## src/rtl/cursor_move_ctrl.sv

```systemverilog
// Board cursor and two-press piece-move controller with a valid/ready move handoff.
// Define DEBOUNCE_EN to insert a per-button debounce filter ahead of edge detection.
module cursor_move_ctrl #(
  parameter int unsigned DEBOUNCE_CYCLES = 500000,
  parameter logic [2:0]  RESET_ROW       = 3'd0,
  parameter logic [2:0]  RESET_COL       = 3'd0
) (
  input  logic       clk,
  input  logic       reset_n,
  input  logic       btn_up,
  input  logic       btn_down,
  input  logic       btn_left,
  input  logic       btn_right,
  input  logic       btn_select,
  input  logic       btn_cancel,
  output logic [2:0] cursor_row,
  output logic [2:0] cursor_col,
  output logic       src_held,
  output logic [2:0] src_row,
  output logic [2:0] src_col,
  output logic       move_valid,
  input  logic       move_ready,
  output logic [5:0] move_src,
  output logic [5:0] move_dst
);

  typedef enum logic [1:0] {IDLE, SRC, PEND} state_t;

  logic [5:0] btn_raw;
  logic [5:0] btn_level;

  assign btn_raw = {btn_up, btn_down, btn_left, btn_right, btn_select, btn_cancel};

  if (DEBOUNCE_CYCLES == 0) begin : g_bad_cfg
    $error("DEBOUNCE_CYCLES must be at least 1");
  end

`ifdef DEBOUNCE_EN
  localparam int CNT_W = (DEBOUNCE_CYCLES > 1) ? $clog2(DEBOUNCE_CYCLES) : 1;
  localparam logic [CNT_W-1:0] CNT_LAST = CNT_W'(DEBOUNCE_CYCLES - 1);

  logic [CNT_W-1:0] db_cnt_q [6];
  logic [CNT_W-1:0] db_cnt_d [6];
  logic [5:0]       db_level_q, db_level_d;

  always_comb begin
    db_level_d = db_level_q;
    for (int i = 0; i < 6; i++) begin
      db_cnt_d[i] = '0;
      if (btn_raw[i] != db_level_q[i]) begin
        if (db_cnt_q[i] == CNT_LAST) begin
          db_level_d[i] = btn_raw[i];
        end else begin
          db_cnt_d[i] = db_cnt_q[i] + 1'b1;
        end
      end
    end
  end

  always_ff @(posedge clk or negedge reset_n) begin
    if (!reset_n) begin
      db_level_q <= '0;
      for (int i = 0; i < 6; i++) db_cnt_q[i] <= '0;
    end else begin
      db_level_q <= db_level_d;
      for (int i = 0; i < 6; i++) db_cnt_q[i] <= db_cnt_d[i];
    end
  end

  assign btn_level = db_level_q;
`else
  assign btn_level = btn_raw;
`endif

  logic [5:0] prev_q;
  logic       armed_q;
  logic [5:0] press;

  // armed_q masks the first cycle after reset so a level already high then is absorbed.
  assign press = btn_level & ~prev_q & {6{armed_q}};

  logic p_up, p_down, p_left, p_right, p_sel, p_can;
  assign {p_up, p_down, p_left, p_right, p_sel, p_can} = press;

  state_t     state_q, state_d;
  logic [2:0] row_q, row_d, col_q, col_d;
  logic [2:0] src_row_q, src_row_d, src_col_q, src_col_d;
  logic       src_held_q, src_held_d;
  logic       move_valid_q, move_valid_d;
  logic [5:0] move_src_q, move_src_d, move_dst_q, move_dst_d;

  always_comb begin
    state_d      = state_q;
    row_d        = row_q;
    col_d        = col_q;
    src_row_d    = src_row_q;
    src_col_d    = src_col_q;
    src_held_d   = src_held_q;
    move_valid_d = move_valid_q;
    move_src_d   = move_src_q;
    move_dst_d   = move_dst_q;

    if (p_down && !p_up) row_d = row_q + 3'd1;
    else if (p_up && !p_down) row_d = row_q - 3'd1;
    if (p_right && !p_left) col_d = col_q + 3'd1;
    else if (p_left && !p_right) col_d = col_q - 3'd1;

    // Select decisions look at row_q/col_q, the cursor before any same-cycle move.
    case (state_q)
      IDLE: begin
        if (p_sel) begin
          src_row_d  = row_q;
          src_col_d  = col_q;
          src_held_d = 1'b1;
          state_d    = SRC;
        end
      end
      SRC: begin
        if (p_can) begin
          src_held_d = 1'b0;
          state_d    = IDLE;
        end else if (p_sel) begin
          if (row_q == src_row_q && col_q == src_col_q) begin
            src_held_d = 1'b0;
            state_d    = IDLE;
          end else begin
            move_src_d   = {src_row_q, src_col_q};
            move_dst_d   = {row_q, col_q};
            move_valid_d = 1'b1;
            state_d      = PEND;
          end
        end
      end
      PEND: begin
        if (move_ready) begin
          move_valid_d = 1'b0;
          src_held_d   = 1'b0;
          state_d      = IDLE;
        end
      end
      default: state_d = IDLE;
    endcase
  end

  always_ff @(posedge clk or negedge reset_n) begin
    if (!reset_n) begin
      prev_q       <= '0;
      armed_q      <= 1'b0;
      state_q      <= IDLE;
      row_q        <= RESET_ROW;
      col_q        <= RESET_COL;
      src_row_q    <= '0;
      src_col_q    <= '0;
      src_held_q   <= 1'b0;
      move_valid_q <= 1'b0;
      move_src_q   <= '0;
      move_dst_q   <= '0;
    end else begin
      prev_q       <= btn_level;
      armed_q      <= 1'b1;
      state_q      <= state_d;
      row_q        <= row_d;
      col_q        <= col_d;
      src_row_q    <= src_row_d;
      src_col_q    <= src_col_d;
      src_held_q   <= src_held_d;
      move_valid_q <= move_valid_d;
      move_src_q   <= move_src_d;
      move_dst_q   <= move_dst_d;
    end
  end

  assign cursor_row = row_q;
  assign cursor_col = col_q;
  assign src_held   = src_held_q;
  assign src_row    = src_row_q;
  assign src_col    = src_col_q;
  assign move_valid = move_valid_q;
  assign move_src   = move_src_q;
  assign move_dst   = move_dst_q;

endmodule

```

## config.mk

```make
export PLATFORM = asap7
export DESIGN_NAME = cursor_move_ctrl
export DESIGN_NICKNAME = d
export VERILOG_FILES = /design/src/rtl/cursor_move_ctrl.sv
export SDC_FILE = /design/constraint.sdc
export NUM_CORES = 1
export LEC_CHECK = 0
export ABC_AREA = 1
export BUFFER_PORTS_ARGS = -buffer_cell BUFx2_ASAP7_75t_R
export CORE_MARGIN = 1
export CORE_UTILIZATION = 55
export CORNER = WC
export CTS_BUF_LIST = BUFx8_ASAP7_75t_R
export DETAILED_ROUTE_END_ITERATION = 8
export GPL_TIMING_DRIVEN = 1
export PLACE_DENSITY = 0.79
export SYNTH_ARGS = -nofsm -noshare
export SYNTH_HDL_FRONTEND = slang
export SYNTH_SLANG_ARGS = --single-unit
export TNS_END_PERCENT = 1
```

## constraint.sdc

```tcl
# times in ps, capacitances in fF
create_clock -name clk -period 500 [get_ports clk]
set_input_delay 25 -clock clk [delete_from_list [all_inputs] [get_ports clk]]
set_output_delay 25 -clock clk [all_outputs]
set_load 5 [all_outputs]
```

**After elaboration in Yosys (flattened, before gate mapping)**

Cells that the tools add are included.
Widths: inputs -> output; s select.

- Bits in registers: 35
- Input bits: 9
- Output and inout port bits: 26

- $add $sub $neg: 4
- Equal/unequal tests: 11
- Multiplexer cells: 20
- Bitwise logic cells: 5
- Reduce and logical (&&, ||, !) cells: 19

Operators by type and width:

| kind | number |
|---|---|
| $and 6x6->6 | 2 |
| $mux 3 | 4 |
| $mux 2 | 5 |
| $ne 2x2->1 const B | 5 |
| $reduce_and 5->1 | 2 |
| $mux 1 | 8 |
| $add 3x1->3 const B | 2 |
| $eq 3x3->1 | 2 |
| $ne 3x3->1 const B | 2 |
| $not 6->6 | 1 |
| $pmux 2 s3 | 1 |
| $reduce_bool 2->1 | 3 |
| $sub 3x1->3 const B | 2 |
| $logic_and 1x1->1 | 5 |
| $logic_not 1->1 | 4 |
| $reduce_and 4->1 | 1 |
| $pmux 1 s3 | 1 |
| $reduce_and 3->1 | 1 |
| $reduce_bool 3->1 | 1 |
| $eq 2x1->1 const B | 1 |
| $eq 2x2->1 const B | 1 |
| $logic_not 2->1 | 1 |
| $not 1->1 | 2 |
| $pmux 1 s2 | 1 |
| $reduce_and 2->1 | 1 |

**Depth between registers and ports, before layout**

Gate-level depths: netlist of run 1.

- Word-level depth: 7
- Mapped depth: 8
- Gate-level depth less buffers: 7

**Worst setup path before layout of run 1**

No wires, ideal clock.

- Path type: reg-to-reg
- From: register col_q[2], in the netlist cursor_col[2]
- To: register move_dst_q[5], in the netlist move_dst[5]
- Data arrival time: 368.0 ps
- Setup slack: 95.3 ps
- Cell stages (with the launch flop): 8
- Clock period less this slack: 404.7 ps
- Path through: DFFASRHQNx1 > XNOR2x2 > NAND2x1 > NOR2x1 > AOI21x1 > BUFx12f > NAND3x1 > NAND2x2

- Word-level cells in the longest chain between the ends: 4

Ends and longest elaborated chain:

| what | line | text |
|---|---|---|
| from (decl) | 86 | `logic [2:0] row_q, row_d, col_q, col_d;` |
| from (signal assigned) | 163 | `col_q <= col_d;` |
| $eq 3x3->1 | 123 | `if (row_q == src_row_q && col_q == src_col_q) begin` |
| $logic_and 1x1->1 | 123 |  |
| $not 1->1 (no line) | - |  |
| $reduce_and 4->1 (no line) | - |  |
| to (signal assigned) | 169 | `move_dst_q <= move_dst_d;` |
| to (decl) | 90 | `logic [5:0] move_src_q, move_src_d, move_dst_q, move_dst_d;` |

Every way passes these cells.
A chain may end at the register's enable or synchronous reset.

**Final worst setup path of run 1**

- From: register col_q[2], in the netlist cursor_col[2]
- To: register move_src_q[4], in the netlist move_src[4]

- Word-level cells in the longest chain between the ends: 4

Ends and longest elaborated chain:

| what | line | text |
|---|---|---|
| $eq 3x3->1 | 123 |  |
| $logic_and 1x1->1 | 123 |  |
| $not 1->1 (no line) | - |  |
| $reduce_and 4->1 (no line) | - |  |
| to (signal assigned) | 168 | `move_src_q <= move_src_d;` |
| to (decl) | 90 |  |

Every way passes these cells.

==> impl_metrics.env, run 1 <==
export IMPL_fmax_mhz=2415
export IMPL_tritoncts_num_buffers=5
export IMPL_synthXorXnorAreaFrac=0.09283
export IMPL_core_area_um2=51.18
export IMPL_grt_ovfl_total=0
export IMPL_area_delta_synth_final_pct=23.33
export IMPL_synth_compound_area_frac=0.1135
export IMPL_final_layout_size_suffix_gt1_frac=0.3696
export IMPL_ys_ff_latch=35
export IMPL_placed_cells=309
export IMPL_routed_top_layer="M5"
export IMPL_track_usage=0.07299
export IMPL_routed_wl_m4_um=40
export IMPL_worstSetupPathDepth=7
export IMPL_port_buffers=34
export IMPL_seqPwrFrac=0.299
export IMPL_wl_m3_um=252
export IMPL_synth_warnings=1
export IMPL_required_ps=537
export IMPL_critPathLaunch="cursor_col[2]"
export IMPL_tns_ps=0
export IMPL_die_h_um=9.346
export IMPL_ant_nets=0
export IMPL_switching_share=0.4473
export IMPL_period_share=0.8282
export IMPL_cts_resized=0
export IMPL_ys_top_cells_by_area="DFFASRHQNx1, NAND3x1, XOR2x2, OAI21x1, NAND2x2"
export IMPL_vdd_drop_max_mv=2.433
export IMPL_async_flop_share=1.000
export IMPL_final_cells=328
export IMPL_reg2reg_depth=7
export IMPL_arrival_ps=451
export IMPL_p_sw_mw=0.1671
export IMPL_clock_latency_ps=66
export IMPL_synthAdderAreaFrac=0
export IMPL_clock_skew_ps=3.168
export IMPL_slowest_stage="DFFASRHQNx1"
export IMPL_grt_max_degree=36
export IMPL_power_frac_clock=0.131
export IMPL_path_max_fanout=10
export IMPL_yosys_area_top_type="DFFASRHQNx1"
export IMPL_cp_cell_sequence="XNOR2x2 > NAND2x1 > NOR2x1 > AOI21x1 > BUFx2 > NAND3x1 > NAND2x2"
export IMPL_cts_tree="built"
export IMPL_grt_pass1_vias=1809
export IMPL_status="finished, final reports clean"
export IMPL_synthFlopType="DFFASRHQNx1"
export IMPL_m2_length_um=161
export IMPL_viasPerCell=5.497
export IMPL_fp_dieW_um=9.346
export IMPL_min_period_ps=414.1
export IMPL_antenna_cells=0
export IMPL_drc=0
export IMPL_synth_comb_area_leader="simple AND/OR/NAND/NOR gates"
export IMPL_p_leak_nw=311.9
export IMPL_synthSimpleGateAreaFrac=0.2525
export IMPL_worst_path_buf_inv=1
export IMPL_p_per_area_nw_per_um2=10210
export IMPL_final_hold_viol_count=0
export IMPL_max_cap_viol_count=0
export IMPL_yosysMostFrequentCell="DFFASRHQNx1"
export IMPL_postSynthCellCount=188
export IMPL_nNetsFinal=285
export IMPL_gp_congestion=0.5228
export IMPL_die_area_um2=87.35
export IMPL_cp_top_family="flip-flops"
export IMPL_synth_area_um2=29.69
export IMPL_worstReg2RegEnd="move_src[4]"
export IMPL_place_hpwl_um=370.6
export IMPL_drt_pass1_iter_count=3
export IMPL_cts_setup_buffers=0
export IMPL_worst_setup_path_end_kind="flop"
export IMPL_combPwrFrac=0.570
export IMPL_slowest_delay_ps=116
export IMPL_tightest_slew_ps=230.7
export IMPL_dr_total_vias=1803
export IMPL_fp_row_count=26
export IMPL_r2r_start="cursor_col[2]"
export IMPL_r2r_slack_ps=86
export IMPL_path_clk_slew_ps=21
export IMPL_synth_top_area_frac=0.4470
export IMPL_cts_path_max_buffers=2
export IMPL_slew_violations=0
export IMPL_setup_viol=0
export IMPL_drtIter0Drc=47
export IMPL_hold_path_class="input pin to asynchronous set/reset pin"
export IMPL_synth_commonest_cells="DFFASRHQNx1, INVx1, NAND2x1, OAI21x1, NAND3x1"
export IMPL_synth_seq_area_share=0.4470
export IMPL_path_class="flop to flop"
export IMPL_cellInternalPower_mw=0.2062
export IMPL_clockRootBuffer="BUFx8"
export IMPL_slew_headroom=0.2790
export IMPL_grt_pass1_wl_um=801
export IMPL_rsz0062_at_grt="false"
export IMPL_ys_types=27
export IMPL_wire_per_inst_um=1.430
export IMPL_synth_avg_cell_area_um2=0.1579
export IMPL_cts_sinks=35
export IMPL_start_kind="flop"
export IMPL_h_tree_depth=2
export IMPL_routed_wl_um=469
export IMPL_start_util=0.5801
export IMPL_io_pins=35
[power by group through the flow]
stage	clock [mW]	combinational [mW]	sequential [mW]
3_3_place_gp	0	0.211	0.112
6_report	0.0488	0.213	0.112
3_5_place_dp	0	0.213	0.113
4_1_cts	0.0495	0.215	0.112
2_1_floorplan	0	0.182	0.109
5_1_grt	0.0513	0.223	0.114
[metrics by stage]
stage               utilization  power (mW)  hold slack (ps)  setup WS (ps)  cell area [um2]
floorplan                     -      0.2906           -3.248          95.32            31.22
global placement         0.6789      0.3233            33.56          90.14            34.74
detailed placement       0.6789      0.3262            33.80          83.28            34.74
CTS                      0.7154      0.3762            10.02          85.17            36.61
global route             0.7154      0.3875            11.41          71.02            36.61
finish                   0.7154      0.3737            6.296          85.90            36.61
[sequential cells by signal, summed over array words and instances (netlist names)]
register	cells
src_col	3
cursor_col	3
armed_q	1
move_dst	6
cursor_row	3
move_src	6
move_valid	1
src_held	1
src_row	3
prev_q	6
state_q	2
[cells by family (layout without fill, tap and decap cells)]
kind of cell	Yosys count	count (layout)
buffers and inverters	43	96
AOI/OAI and AO/OA	30	30
other	1	36
xor gates and xnor gates	17	17
DFF	35	35
and+or+nand+nor	62	62
[how the worst max path moves through the flow]
stage | end
floorplan | move_dst[5]
global placement | move_src[4]
detailed placement | move_dst[5]
CTS | move_src[4]
global route | move_dst[0]
finish | move_src[4]
[what timing repair did]
| item | CTS | global route |
|---|---|---|
| setup endpoints to repair | 0 | 0 |
| endpoints found under the hold margin | 6 | 0 |
| hold buffers | 12 | 0 |
[layer usage]
metal	global-route usage	vias up
M1	-	706
M2	0.1451	996
M3	0.1548	77
M4	0.03141	24
M5	0.02398	0
M6	0	0
M7	0	-
[layout make-up]
type	instances	area, um2
Fill cell	295	14.57
Clock inverter	2	0.1166
Clock buffer	5	0.8748
Sequential cell	35	13.27
Tie cell	36	1.575
Inverter	34	1.633
Tap cell	52	1.516
Multi-Input combinational cell	109	13.62
Timing Repair Buffer	55	4.010
[placed cells by master, fill, tap and decap left out, drive strengths merged]
cell / Yosys / routed
DFFASRHQN: 35 / 35
OAI21: 15 / 15
OAI22: 2 / 2
AO21: 8 / 8
AOI21: 4 / 4
NOR3: 1 / 1
XNOR2: 6 / 6
NOR2: 12 / 12
NAND2: 28 / 28
BUF: 9 / 60
TIEHI: 1 / 36
AND3: 3 / 3
AND2: 2 / 2
INV: 34 / 36
AOI22: 1 / 1
XOR2: 11 / 11
NAND3: 15 / 15
OR3: 1 / 1
Note: power is estimated with default switching activity, not from simulation.
==> inputs of run 2 (changes only) <==
Settings changed: ABC_AREA 1 to 0, CORE_UTILIZATION 55 to 52.
Clock period 500 ps to 370 ps, I/O delays scaled along.
==> run 2 against run 1 <==
The flow now finishes with violations (hold timing, setup timing). Maximum frequency is 9.3% higher. Hold slack got worse by 8.8 ps. Sequential power rose by 43%. Critical path depth is 2 lower. Largest power group unchanged. Highest routed layer unchanged.
==> impl_metrics.env, run 2 <==
export IMPL_wire_per_inst_um=1.263
export IMPL_final_hold_viol_count=7
export IMPL_drtIter0Drc=16
export IMPL_grt_ovfl_total=0
export IMPL_reg2reg_depth=5
export IMPL_synth_area_um2=25.40
export IMPL_rsz0062_at_grt="true"
export IMPL_tns_ps=-85.15
export IMPL_slew_headroom=0.2700
export IMPL_synth_seq_area_share=0.5224
export IMPL_grt_max_degree=36
export IMPL_yosys_area_top_type="DFFASRHQNx1"
export IMPL_fp_row_count=25
export IMPL_gp_congestion=0.4951
export IMPL_grt_pass1_vias=1589
export IMPL_setup_viol=13
export IMPL_status="finished, violations left"
export IMPL_track_usage=0.06642
export IMPL_drt_pass1_iter_count=2
export IMPL_wl_m3_um=200
export IMPL_required_ps=404
export IMPL_holdWs_ps=-2.517
export IMPL_final_cell_mix="BUFx2, INVx1, TIEHIx1, DFFASRHQNx1, AND3x1"
export IMPL_start_kind="flop"
export IMPL_dr_total_vias=1677
export IMPL_place_hpwl_um=315.8
export IMPL_ys_ff_latch=35
export IMPL_ant_nets=0
export IMPL_async_flop_share=1.000
export IMPL_die_area_um2=80.78
export IMPL_core_area_um2=46.66
export IMPL_p_leak_nw=306.4
export IMPL_routed_wl_um=398
export IMPL_cts_setup_buffers=0
export IMPL_p_total_mw=0.4501
export IMPL_p_sw_mw=0.1786
export IMPL_min_period_ps=378.8
export IMPL_synth_commonest_cells="DFFASRHQNx1, INVx1, AND3x1, AOI22x1, NAND2x1"
export IMPL_finalInstanceArea_um2=33.62
export IMPL_max_cap_viol_count=0
export IMPL_ys_top_cells_by_area="DFFASRHQNx1, AOI22x1, AND3x1, INVx1, XNOR2x2"
export IMPL_die_h_um=8.988
export IMPL_viasPerCell=5.324
export IMPL_fp_dieW_um=8.988
export IMPL_switching_share=0.3969
export IMPL_synth_avg_cell_area_um2=0.1558
export IMPL_dpl_cell_area_um2=31.61
export IMPL_path_clk_slew_ps=21
export IMPL_m2_length_um=136
export IMPL_cts_path_max_buffers=2
export IMPL_tightest_slew_ps=233.6
export IMPL_path_max_fanout=6
export IMPL_cp_top_family="simple AND/OR/NAND/NOR gates"
export IMPL_antenna_cells=0
export IMPL_postSynthCellCount=163
export IMPL_port_buffers=34
export IMPL_slowest_stage="DFFASRHQNx1"
export IMPL_synthFlopType="DFFASRHQNx1"
export IMPL_final_layout_size_suffix_gt1_frac=0.3811
export IMPL_yosysMostFrequentCell="DFFASRHQNx1"
export IMPL_seqPwrFrac=0.355
export IMPL_r2r_start="cursor_col[0]"
export IMPL_nNetsFinal=273
export IMPL_worst_path_buf_inv=1
export IMPL_synth_top_area_frac=0.5224
export IMPL_clock_latency_ps=66
export IMPL_grt_pass1_wl_um=668
export IMPL_cts_tree="built"
export IMPL_ys_types=26
export IMPL_io_pins=35
export IMPL_routed_wl_m4_um=40
export IMPL_clockRootBuffer="BUFx8"
export IMPL_arrival_ps=413
export IMPL_fin_util=0.7206
export IMPL_cellInternalPower_mw=0.2711
export IMPL_vdd_drop_max_mv=2.878
export IMPL_layout_commonest_cell="BUFx2"
export IMPL_setup_slack_ps=-8.846
export IMPL_fmax_mhz=2640
export IMPL_power_frac_clock=0.146
export IMPL_violations="hold timing, setup timing"
export IMPL_combPwrFrac=0.499
export IMPL_p_per_area_nw_per_um2=13390
export IMPL_cp_cell_sequence="XOR2x1 > OR4x1 > OR3x2 > BUFx3 > AOI22x1"
export IMPL_tritoncts_num_buffers=5
export IMPL_area_delta_synth_final_pct=32.38
export IMPL_n_fill_cell=252
export IMPL_h_tree_depth=2
export IMPL_cts_sinks=35
export IMPL_hold_path_class="input pin to asynchronous set/reset pin"
export IMPL_synth_warnings=1
export IMPL_path_class="flop to flop"
export IMPL_r2r_slack_ps=-9
export IMPL_slew_violations=0
export IMPL_worst_setup_path_end_kind="flop"
export IMPL_slowest_delay_ps=100
export IMPL_clock_skew_ps=2.937
export IMPL_start_util=0.5444
export IMPL_worstReg2RegEnd="move_src[5]"
export IMPL_period_share=1.024
export IMPL_drc=0
-- run 2: cell count changes in the layout (fill, tap and decap cells not counted), sizes merged, moves of 10 or more --
cell / before / now
NAND2: 28 / 9
OAI21: 15 / 1
NOR2: 12 / 1
BUF: 60 / 73
AOI22: 1 / 11
AND3: 3 / 17
NAND3: 15 / 1
-- run 2: cell type report --
cell class | instances | area (um2) | share of cell area
Tap cell | 50 | 1.458 | 0.04337
Inverter | 34 | 1.487 | 0.04423
Clock buffer | 5 | 0.8748 | 0.02602
Timing Repair Buffer | 68 | 5.190 | 0.1544
Tie cell | 36 | 1.575 | 0.04683
Sequential cell | 35 | 13.27 | 0.3946
Clock inverter | 3 | 0.1458 | 0.004337
Multi-Input combinational cell | 84 | 9.623 | 0.2862
-- run 2: worst max path at each step --
stage	start	endpoint	slack (ps)	cells after the start
after detailed placement	cursor_col[0]	move_dst[1]	-27	5
final	cursor_col[0]	move_src[5]	-9	5
after global placement	cursor_col[0]	move_dst[3]	-18	5
after floorplan	cursor_row[1]	move_dst[0]	-38	7
after global routing	src_col[0]	move_src[5]	-19	5
after CTS	cursor_col[0]	move_dst[1]	-11	5
-- run 2: power groups by stage --
stage                     Clock (mW)  Combinational (mW)  Sequential (mW)
after floorplan                    0               0.164            0.164
final                         0.0655               0.225            0.160
after CTS                     0.0667               0.227            0.160
after global routing          0.0697               0.235            0.163
after detailed placement           0               0.224            0.162
after global placement             0               0.223            0.161
-- run 2: kinds of logic (layout without fill, tap and decap cells) --
logic type / count (synthesis) / count (layout) / synth area share
simple gates: 43 / 43 / 0.1625
buf+inv: 43 / 110 / 0.09816
flops: 35 / 35 / 0.5224
compound gates: 27 / 27 / 0.1263
xor+xnor: 14 / 14 / 0.08898
other cells: 1 / 36 / 0.001722
-- run 2: worst reg2reg max path: cells and delay by family (launching register included) --
family | cells | stage delay [ps]
AOI/OAI and AO/OA | 1 | 25
xor gates and xnor gates | 1 | 46
buffers and inverters | 1 | 49
DFF | 1 | 100
and+or+nand+nor | 2 | 127
-- run 2: metal layers --
layer	global-route usage	vias up	share of wire
M1	-	684	-
M2	0.1248	905	0.34
M3	0.1376	68	0.50
M4	0.03725	20	0.10
M5	0.02473	0	0.050
M6	0	0	0
M7	0	-	0
-- run 2: stage by stage --
step           cells  worst slack [ps]
2_1_floorplan    198            -37.83
3_3_place_gp     294            -17.61
3_5_place_dp     294            -26.54
4_1_cts          315            -10.99
5_1_grt          315            -19.08
6_report         315            -8.846
-- run 2: timing repair --
action,in CTS,in global routing
setup endpoints to repair,14,14
hold endpoints to repair,7,0
pin swaps,0,1
hold buffers,13,0
resized for setup,3,0
